--- config.mk ---
export PLATFORM = ihp-sg13g2
export DESIGN_NAME = sdf_bf8_stage
export DESIGN_NICKNAME = d
export VERILOG_FILES = /design/src/rtl/sdf_bf8_stage.sv
export SDC_FILE = /design/constraint.sdc
export NUM_CORES = 2
export LEC_CHECK = 0
export CAP_MARGIN = 20
export CORE_UTILIZATION = 67
export CTS_CLUSTER_DIAMETER = 60
export DETAILED_ROUTE_END_ITERATION = 16
export DONT_BUFFER_PORTS = 1
export MAX_ROUTING_LAYER = Metal4
export PLACE_DENSITY_LB_ADDON = 0.05
export SLEW_MARGIN = 20
export SYNTH_ARGS = -nofsm -noshare
export SYNTH_HDL_FRONTEND = slang
export SYNTH_SLANG_ARGS = --single-unit
--- constraint.sdc ---
create_clock -name clk -period 4.7 [get_ports clk]
set_input_delay 0.235 -clock clk [delete_from_list [all_inputs] [get_ports clk]]
set_output_delay 0.235 -clock clk [all_outputs]
set_load 0.03 [all_outputs]
--- src/rtl/sdf_bf8_stage.sv ---
// ---------------------------------------------------------------------------
// sdf_bf8_stage
//   Datapath of FFT stage 2 (radix-2 single-path delay feedback, span 8).
//   It is driven directly by the stage-2 controller. For each frame it
//   produces 16 samples: g[n] = x[n] + x[n+8] (n = 0..7), then
//   h[n] = (x[n] - x[n+8]) * WN.
//
//   Frame timing as the controller drives it:
//     WAITING x8 : x[0..7] are loaded into the delay line
//     FIRST   x8 : g[n] is emitted and x[n]-x[n+8] is fed back
//     SECOND  x8 : h[n] is emitted and the next frame's first half is loaded
//
//   Configuration macro: BF8_SAT_EN
//     defined   - add/sub/multiply results clamp to the DW range; any clamp
//                 sets the sticky ovf_o flag.
//     undefined - results wrap (low DW bits kept); ovf_o is tied to 0.
//
// Ports
//   clk             clock, rising edge
//   rst             synchronous reset, active-high
//   state_i  [1:0]  controller state: 00 IDLE, 01 FIRST, 10 SECOND, 11 WAITING
//   a_r/a_i  [DW]   incoming sample, signed
//   wn_r/wn_i [TW]  twiddle, signed, TW_FRAC fractional bits (used in SECOND)
//   dout_r/dout_i   registered butterfly result, signed
//   valid_o         dout holds a valid g/h sample
//   idx_o           output index within the frame, 0..2*DEPTH-1
//   ovf_o           sticky overflow flag (saturating build only)
//   err_o           sticky protocol error
// ---------------------------------------------------------------------------
module sdf_bf8_stage #(
    parameter int  DW      = 14,
    parameter int  TW      = 8,
    parameter int  TW_FRAC = 6,
    parameter int  DEPTH   = 8,
    localparam int IW      = $clog2(2 * DEPTH)
) (
    input  logic          clk,
    input  logic          rst,
    input  logic [1:0]    state_i,
    input  logic [DW-1:0] a_r,
    input  logic [DW-1:0] a_i,
    input  logic [TW-1:0] wn_r,
    input  logic [TW-1:0] wn_i,
    output logic [DW-1:0] dout_r,
    output logic [DW-1:0] dout_i,
    output logic          valid_o,
    output logic [IW-1:0] idx_o,
    output logic          ovf_o,
    output logic          err_o
);

    // Full product width: DW x TW signed products plus one bit for the sum.
    localparam int                     PW        = DW + TW + 1;
    localparam int                     FW        = $clog2(DEPTH + 1);
    localparam logic [FW-1:0]          FILL_FULL = FW'(DEPTH);
    localparam logic signed [PW-1:0]   RND       = PW'(2 ** (TW_FRAC - 1));

    typedef enum logic [1:0] {
        ST_IDLE    = 2'b00,
        ST_FIRST   = 2'b01,
        ST_SECOND  = 2'b10,
        ST_WAITING = 2'b11
    } state_e;

    state_e st;
    state_e prev_st_q, prev_st_d;

    // Delay line, entry 0 is the head (oldest sample).
    logic [DW-1:0] dl_r_q [DEPTH];
    logic [DW-1:0] dl_i_q [DEPTH];
    logic [DW-1:0] dl_r_d [DEPTH];
    logic [DW-1:0] dl_i_d [DEPTH];

    logic [FW-1:0] fill_q, fill_d;
    logic [DW-1:0] dout_r_q, dout_r_d, dout_i_q, dout_i_d;
    logic          valid_q, valid_d;
    logic [IW-1:0] idx_q, idx_d;
    logic          err_q, err_d;

    // Wide arithmetic results and their DW-bit reductions.
    logic signed [PW-1:0] sum_r_w, sum_i_w, dif_r_w, dif_i_w, prd_r_w, prd_i_w;
    logic [DW-1:0]        sum_r_n, sum_i_n, dif_r_n, dif_i_n, prd_r_n, prd_i_n;
    logic [DW-1:0]        push_r, push_i;

    function automatic logic signed [PW-1:0] sx_d(input logic [DW-1:0] x);
        return {{(PW - DW){x[DW-1]}}, x};
    endfunction

    function automatic logic signed [PW-1:0] sx_t(input logic [TW-1:0] x);
        return {{(PW - TW){x[TW-1]}}, x};
    endfunction

    assign st = state_e'(state_i);

    // Butterfly and rounded complex multiply on the delay-line head.
    always_comb begin
        sum_r_w = sx_d(dl_r_q[0]) + sx_d(a_r);
        sum_i_w = sx_d(dl_i_q[0]) + sx_d(a_i);
        dif_r_w = sx_d(dl_r_q[0]) - sx_d(a_r);
        dif_i_w = sx_d(dl_i_q[0]) - sx_d(a_i);
        prd_r_w = (sx_d(dl_r_q[0]) * sx_t(wn_r) - sx_d(dl_i_q[0]) * sx_t(wn_i) + RND) >>> TW_FRAC;
        prd_i_w = (sx_d(dl_r_q[0]) * sx_t(wn_i) + sx_d(dl_i_q[0]) * sx_t(wn_r) + RND) >>> TW_FRAC;
    end

`ifdef BF8_SAT_EN
    localparam logic signed [PW-1:0] MAX_V = PW'(2 ** (DW - 1) - 1);
    localparam logic signed [PW-1:0] MIN_V = ~MAX_V;

    logic ovf_q, ovf_d;
    logic clip_sum, clip_dif, clip_prd;

    function automatic logic [DW-1:0] sat(input logic signed [PW-1:0] v);
        if (v > MAX_V) return MAX_V[DW-1:0];
        if (v < MIN_V) return MIN_V[DW-1:0];
        return v[DW-1:0];
    endfunction

    function automatic logic clip(input logic signed [PW-1:0] v);
        return (v > MAX_V) || (v < MIN_V);
    endfunction

    always_comb begin
        sum_r_n  = sat(sum_r_w);
        sum_i_n  = sat(sum_i_w);
        dif_r_n  = sat(dif_r_w);
        dif_i_n  = sat(dif_i_w);
        prd_r_n  = sat(prd_r_w);
        prd_i_n  = sat(prd_i_w);
        clip_sum = clip(sum_r_w) || clip(sum_i_w);
        clip_dif = clip(dif_r_w) || clip(dif_i_w);
        clip_prd = clip(prd_r_w) || clip(prd_i_w);
        // Only clamps on results that are actually used count as overflow.
        ovf_d    = ovf_q
                 || ((st == ST_FIRST)  && (clip_sum || clip_dif))
                 || ((st == ST_SECOND) && clip_prd);
    end

    always_ff @(posedge clk) begin
        if (rst) ovf_q <= 1'b0;
        else     ovf_q <= ovf_d;
    end

    assign ovf_o = ovf_q;
`else
    always_comb begin
        sum_r_n = sum_r_w[DW-1:0];
        sum_i_n = sum_i_w[DW-1:0];
        dif_r_n = dif_r_w[DW-1:0];
        dif_i_n = dif_i_w[DW-1:0];
        prd_r_n = prd_r_w[DW-1:0];
        prd_i_n = prd_i_w[DW-1:0];
    end

    // Upper bits are deliberately discarded when wrapping.
    logic unused_hi;
    assign unused_hi = ^{sum_r_w[PW-1:DW], sum_i_w[PW-1:DW], dif_r_w[PW-1:DW],
                         dif_i_w[PW-1:DW], prd_r_w[PW-1:DW], prd_i_w[PW-1:DW]};

    assign ovf_o = 1'b0;
`endif

    // Next-state logic: delay line, fill count, output register, index, error.
    always_comb begin
        // NOTE: every signal gets a default first so no path can infer a latch.
        dl_r_d    = dl_r_q;
        dl_i_d    = dl_i_q;
        fill_d    = fill_q;
        prev_st_d = st;
        dout_r_d  = '0;
        dout_i_d  = '0;
        valid_d   = 1'b0;
        err_d     = err_q;
        push_r    = a_r;
        push_i    = a_i;

        if ((st == ST_FIRST) && (fill_q < FILL_FULL)) err_d = 1'b1;
        if ((st == ST_SECOND) && (prev_st_q != ST_FIRST) && (prev_st_q != ST_SECOND))
            err_d = 1'b1;

        case (st)
            ST_FIRST: begin
                dout_r_d = sum_r_n;
                dout_i_d = sum_i_n;
                valid_d  = 1'b1;
                // The difference waits one span in the line to be twiddled.
                push_r   = dif_r_n;
                push_i   = dif_i_n;
            end
            ST_SECOND: begin
                dout_r_d = prd_r_n;
                dout_i_d = prd_i_n;
                valid_d  = 1'b1;
            end
            default: ;
        endcase

        if (st == ST_IDLE) begin
            fill_d = '0;
        end else begin
            for (int k = 0; k < DEPTH - 1; k++) begin
                dl_r_d[k] = dl_r_q[k + 1];
                dl_i_d[k] = dl_i_q[k + 1];
            end
            dl_r_d[DEPTH-1] = push_r;
            dl_i_d[DEPTH-1] = push_i;
            if (fill_q < FILL_FULL) fill_d = fill_q + FW'(1);
        end

        // Index restarts at 0 on the first valid sample after a gap.
        idx_d = (valid_d && valid_q) ? idx_q + IW'(1) : '0;
    end

    always_ff @(posedge clk) begin
        // NOTE: sequential state uses non-blocking assignments only.
        if (rst) begin
            // NOTE: the delay line is reset so an aborted frame leaves no stale samples.
            for (int k = 0; k < DEPTH; k++) begin
                dl_r_q[k] <= '0;
                dl_i_q[k] <= '0;
            end
            fill_q    <= '0;
            prev_st_q <= ST_IDLE;
            dout_r_q  <= '0;
            dout_i_q  <= '0;
            valid_q   <= 1'b0;
            idx_q     <= '0;
            err_q     <= 1'b0;
        end else begin
            dl_r_q    <= dl_r_d;
            dl_i_q    <= dl_i_d;
            fill_q    <= fill_d;
            prev_st_q <= prev_st_d;
            dout_r_q  <= dout_r_d;
            dout_i_q  <= dout_i_d;
            valid_q   <= valid_d;
            idx_q     <= idx_d;
            err_q     <= err_d;
        end
    end

    assign dout_r  = dout_r_q;
    assign dout_i  = dout_i_q;
    assign valid_o = valid_q;
    assign idx_o   = idx_q;
    assign err_o   = err_q;

endmodule

======== After elaboration in Yosys (flattened, before gate mapping) ========
Cells that the tools add are included.
storage, ports and cells
  bits in registers ....................... 264
  input bits .............................. 48
  output and inout port bits .............. 35
operators by class
  add/sub/neg operators ................... 10
  multiply operators ...................... 4
  order comparisons ....................... 1
  eq/ne operators ......................... 4
  mux-type cells .......................... 7
  bitwise logic cells ..................... 1
  reductions and logical operators ........ 9
operators by type and width
  operator                                                                 count
  14-bit by 8-bit multiplier with 20-bit output                            4
  14-bit case mux with 2 select lines                                      2
  20-bit by 7-bit adder with 20-bit output, second input constant          2
  14-bit adder                                                             2
  14-bit 2-to-1 mux                                                        2
  14-bit subtractor                                                        2
  20-bit adder                                                             1
  20-bit subtractor                                                        1
  4-bit by 1-bit adder with 4-bit output, second input constant            2
  2-bit OR reduction                                                       3
  1-bit logical AND                                                        4
  4-bit < comparator, second input constant                                1
  1-bit 2-to-1 mux                                                         3
  2-bit by 1-bit == test with 1-bit output, second input constant          1
  2-bit == test, second input constant                                     1
  2-bit logical NOT                                                        1
  2-bit by 1-bit inequality test with 1-bit output, second input constant  1
  2-bit inequality test, second input constant                             1
  2-bit nonzero test                                                       1
  1-bit inverter                                                           1

======== Longest topological paths before layout ========
  word-level depth ........................ 6
  gate-level depth with buffers ........... 36
  mapped depth without buffers ............ 26

======== Worst setup path before layout ========
No wires, ideal clock.
  path kind ............................... input -> register
  start ................................... input wn_i[4]
  end ..................................... register dout_r_q[13], in the netlist dout_r[13]
  library setup time ...................... 0.127 ns
  arrival time ............................ 3.770 ns
  required time ........................... 4.573 ns
  slack ................................... 0.803 ns
  cell stages on the path ................. 33
  buffers on the path ..................... 7
  path through ............................ buf_2 buf_4 nand2_1 xnor2_1 xnor2_1 nor2_1 xnor2_1 xor2_1 xor2_1 mux2_1 and3_1 buf_1 o21ai_1 nand2b_1 buf_1 o21ai_1 and4_1 buf_8 o21ai_1 a221oi_1 nand3_1 buf_4 or2_1 a21o_1 buf_4 o21ai_1 o21ai_1 o21ai_1 a21oi_2 a21oi_2 o21ai_1 xnor2_1 o21ai_1
between the ends
  word-level cells in the longest chain between the ends .. 4
ends and longest elaborated chain
  element                                        RTL line  text
  start, declared                                43        input logic [TW-1:0] wn_i,
  14-bit by 8-bit multiplier with 20-bit output  101       prd_r_w = (sx_d(dl_r_q[0]) * sx_t(wn_r) - sx_d(dl_i_q[0]) * sx_t(wn_i) + RND) >>> TW_FRAC;
  20-bit subtractor                              101
  20-bit by 7-bit adder with 20-bit output       101
  14-bit case mux with 2 select lines            180       case (st)
  end signal, assigned                           233       dout_r_q <= dout_r_d;
  end, declared                                  75        logic [DW-1:0] dout_r_q, dout_r_d, dout_i_q, dout_i_d;
Every way passes these cells.
A chain may end at the register's enable or synchronous reset.

======== Worst setup path after layout ========
  start ................................... register dl_i_q[98] (netlist bit)
  end ..................................... register dout_i_q[13], in the netlist dout_i[13]
between the ends
  word-level cells in the longest chain between the ends .. 4
ends and longest elaborated chain
  element                                        RTL line  text
  start, declared                                70        logic [DW-1:0] dl_i_q [DEPTH];
  start signal, assigned                         230       dl_i_q <= dl_i_d;
  14-bit by 8-bit multiplier with 20-bit output  102       prd_i_w = (sx_d(dl_r_q[0]) * sx_t(wn_i) + sx_d(dl_i_q[0]) * sx_t(wn_r) + RND) >>> TW_FRAC;
  20-bit adder                                   102
  20-bit by 7-bit adder with 20-bit output       102
  14-bit case mux with 2 select lines *          180
  end signal, assigned                           234       dout_i_q <= dout_i_d;
  end, declared                                  75
Every way passes the cells marked *; elsewhere a longest branch is shown, timed or not.

==> metrics.md <==
| Metric | Value |
|---|---|
| Layout cell share with drive strength beyond 1 | 2.27% |
| HPWL after DPL | 98600 um |
| Top cell by count, worst path | o21ai_1 |
| GRT Util Overall | 20.8% |
| Syn avg cell area | roughly 12 um^2 |
| Pleak | 1810 nW |
| Final net count | 5151 |
| Status | completed |
| Pwr Density | approximately 100 nW/um^2 |
| Mean routed wirelength per cell | 25.2 um |
| Hold crit path type | in2reg |
| Cell Rows | 77 |
| Hold Vio Cnt, Final | 0 |
| Worst-path fanout max | 8 |
| Sequential fraction of the synthesis area | 22.2% |
| Netlist area before placement | 58400 um^2 |
| Max-fanout violation count | 0 |
| Worst r2r dst | dout_i[13] |
| Layout area overhead | 4.70% |
| TAP cells | 0 |
| Worst path max stage delay | approximately 330 ps |
| Overall Power | 6.34 mW |
| Commonest non-fill, non-tap cell in the layout | nand2_1 |
| Initial antenna violation count | 0 |
| CP Capture Type | register |
| Clock sinks | 264 |
| FF+latch count, synth | 264 |
| First-pass GRT wire length | 199000 um |
| Detailed Route WL | approximately 130000 um |
| Final setup fails | 0 |
| CP Class | reg2reg |
| Placement Cell Area | 58100 um^2 |
| Hold Crit Depth | 1 |
| CTS max path bufs | 3 |
| Worst path slowest cell | dfrbpq_1 |
| CP arrival | roughly 4500 ps |
| CTS tree | done |
| Core ar. | 85800 um^2 |
| CTS Buf Count | 46 |
| Relative slew slack | about four fifths |
| Period minus WS final | 4380 ps |
| Final GP Congestion | ~0.64 |
| 1st-pass router iterations | 7 |
| Max Cap Viol | 0 |
| Vias in the first global route | 30200 |
| Clock Latency Late Sink | 290 ps |
| Via count | 32300 |
| Ys Warns | 1 |
| Data required, critical path | 4830 ps |
| Tightest Pin Transition | 524 ps |
| Iteration-0 DRC Markers | 2398 |
| Port bufs | 0 |
| Die Wd | 330 um |
| Largest net degree at the start of global routing | 244 |
| Post-synth top flop | dfrbpq_1 |
| Crit path launch type | register |
| Most frequent cells in the layout | nand2_1, xnor2_1, a21oi_1 |
| Starting Density | between 60% and 70% |
| Worst Reg2Reg Path Length in Cells | 30 |
| Reg2reg start | dl_i_q[98] |
| CTS HTree Levels | 3 |
| Setup Skew | between 20 and 25 ps |
| DR vias/cell | 6.31 |
| Post-Layout Inst Area | 61100 um^2 |
| Clk slew on worst S/H paths | around 20 ps |
| Die Ht | 330 um |
| DRC viols | 0 |
| Global route overflow | 0 |
| Maximum vdd drop | 3890 uV |
| Die ar. | 109000 um^2 |
| Reg-to-reg setup timing slack | between 300 and 400 ps |
| Hold Startpoint | rst |
| Root Buffer | buf_16 |
| IO Pins | 83 |
| Cells after Synth | ~5000 |
| Unique masters post-synth | 35 |
| Tcrit/Tclk final | between 90% and 100% |
| Hold endpoint | dl_i_q[43] |
| Fin. max-slew vios | 0 |
| Fmax | 0.228 GHz |
| Hold_ws | 27.4 ps |
| DRT antenna net count | 0 |
[through the flow]
step	cells	utilization [%]	TNS, ps	worst slack (ps)
floorplan	5212	-	0	803
global placement	5002	67.8	0	311
detailed placement	5002	67.8	0	209
CTS	5061	70.6	0	71.2
global route	5114	71.2	-61.4	-29.4
finish	5115	71.2	0	324
[Yosys cell counts (all sizes together), types with 12 or more instances]
| library cell | instances | area [um^2] |
|---|---|---|
| nand2 | 1122 | 8150 |
| xnor2 | 681 | 9880 |
| buf | 457 | 3960 |
| a21oi | 447 | 4070 |
| o21ai | 412 | 3740 |
| nor2 | 368 | 2670 |
| dfrbpq | 264 | 12900 |
| xor2 | 216 | 3140 |
| a22oi | 123 | 1330 |
| a21o | 121 | 1540 |
| or2 | 112 | 1020 |
| and2 | 107 | 971 |
| inv | 100 | 544 |
| nand2b | 87 | 789 |
| nand3 | 60 | 544 |
| nor2b | 56 | 508 |
| nor3 | 54 | 490 |
| nand4 | 51 | 555 |
| a221oi | 28 | 406 |
| or3 | 16 | 203 |
| and3 | 15 | 191 |
| mux2 | 15 | 272 |
| nor4 | 13 | 142 |
| nand3b | 12 | 152 |
[cells by family after synthesis]
kind of cell    count (synthesis)  synth area share, %
other cells                     2               0.0249
mux                            15                0.466
compound gates               1131                 19.0
flops                         264                 22.2
xor+xnor                      897                 22.3
simple gates                 2083                 28.3
buf+inv                       557                 7.72
[report_power, final]
part	internal (mW)	switching, mW
Sequential	3.12	0.0413
Combinational	0.306	0.504
Clock	1.63	0.742
Total	5.05	1.29
[layer usage]
metal	track usage [%]	wire length [um]
Metal4	0.963	10500
Metal5	-	0
Metal3	24.3	57300
Metal2	36.3	61200
[registers in the layout, indices dropped and copies added (netlist names)]
register and flops:
dl_i_q 112, dl_r_q 112, dout_i 14, dout_r 14
err_o 1, fill_q 4, idx_o 4, prev_st_q 2
valid_o 1
[area by class of cell]
class / count / area [um^2]
clock inverter: 6 / 43.5
multi-input combinational: 4126 / 41000
clock buffer: 53 / 2380
sequential: 264 / 12900
tie: 265 / 1920
inverter: 100 / 548
timing repair buffer: 300 / 2280
fill: 4415 / 24700
antenna: 1 / 5.44
[what timing repair did]
item,4_1_cts,5_1_grt
setup buffers,0,51
hold endpoints to repair,0,2
endpoints found under the setup margin,0,10
gates resized for setup,0,33
hold buffers,0,2
[worst max-delay path, delay by kind of cell (launching register included)]
family / cells / cell delay (ps)
compound gates: 15 / 1680
xor+xnor: 7 / 1030
buf+inv: 4 / 670
flops: 1 / 330
simple gates: 4 / 520
[worst max-delay path by stage]
| stage | from | end | slack (ps) | depth (start not counted) |
|---|---|---|---|---|
| after detailed placement | dl_i_q[100] | dout_i[12] | 210 | 29 |
| after CTS | dl_i_q[100] | dout_i[12] | 70 | 29 |
| after floorplan | wn_i[4] | dout_r[13] | 800 | 33 |
| after global placement | dl_i_q[100] | dout_r[13] | 310 | 29 |
| after global routing | dl_i_q[99] | dout_r[13] | -30 | 26 |
| final | dl_i_q[98] | dout_i[13] | 320 | 30 |
(Power assumes the default switching activity.)
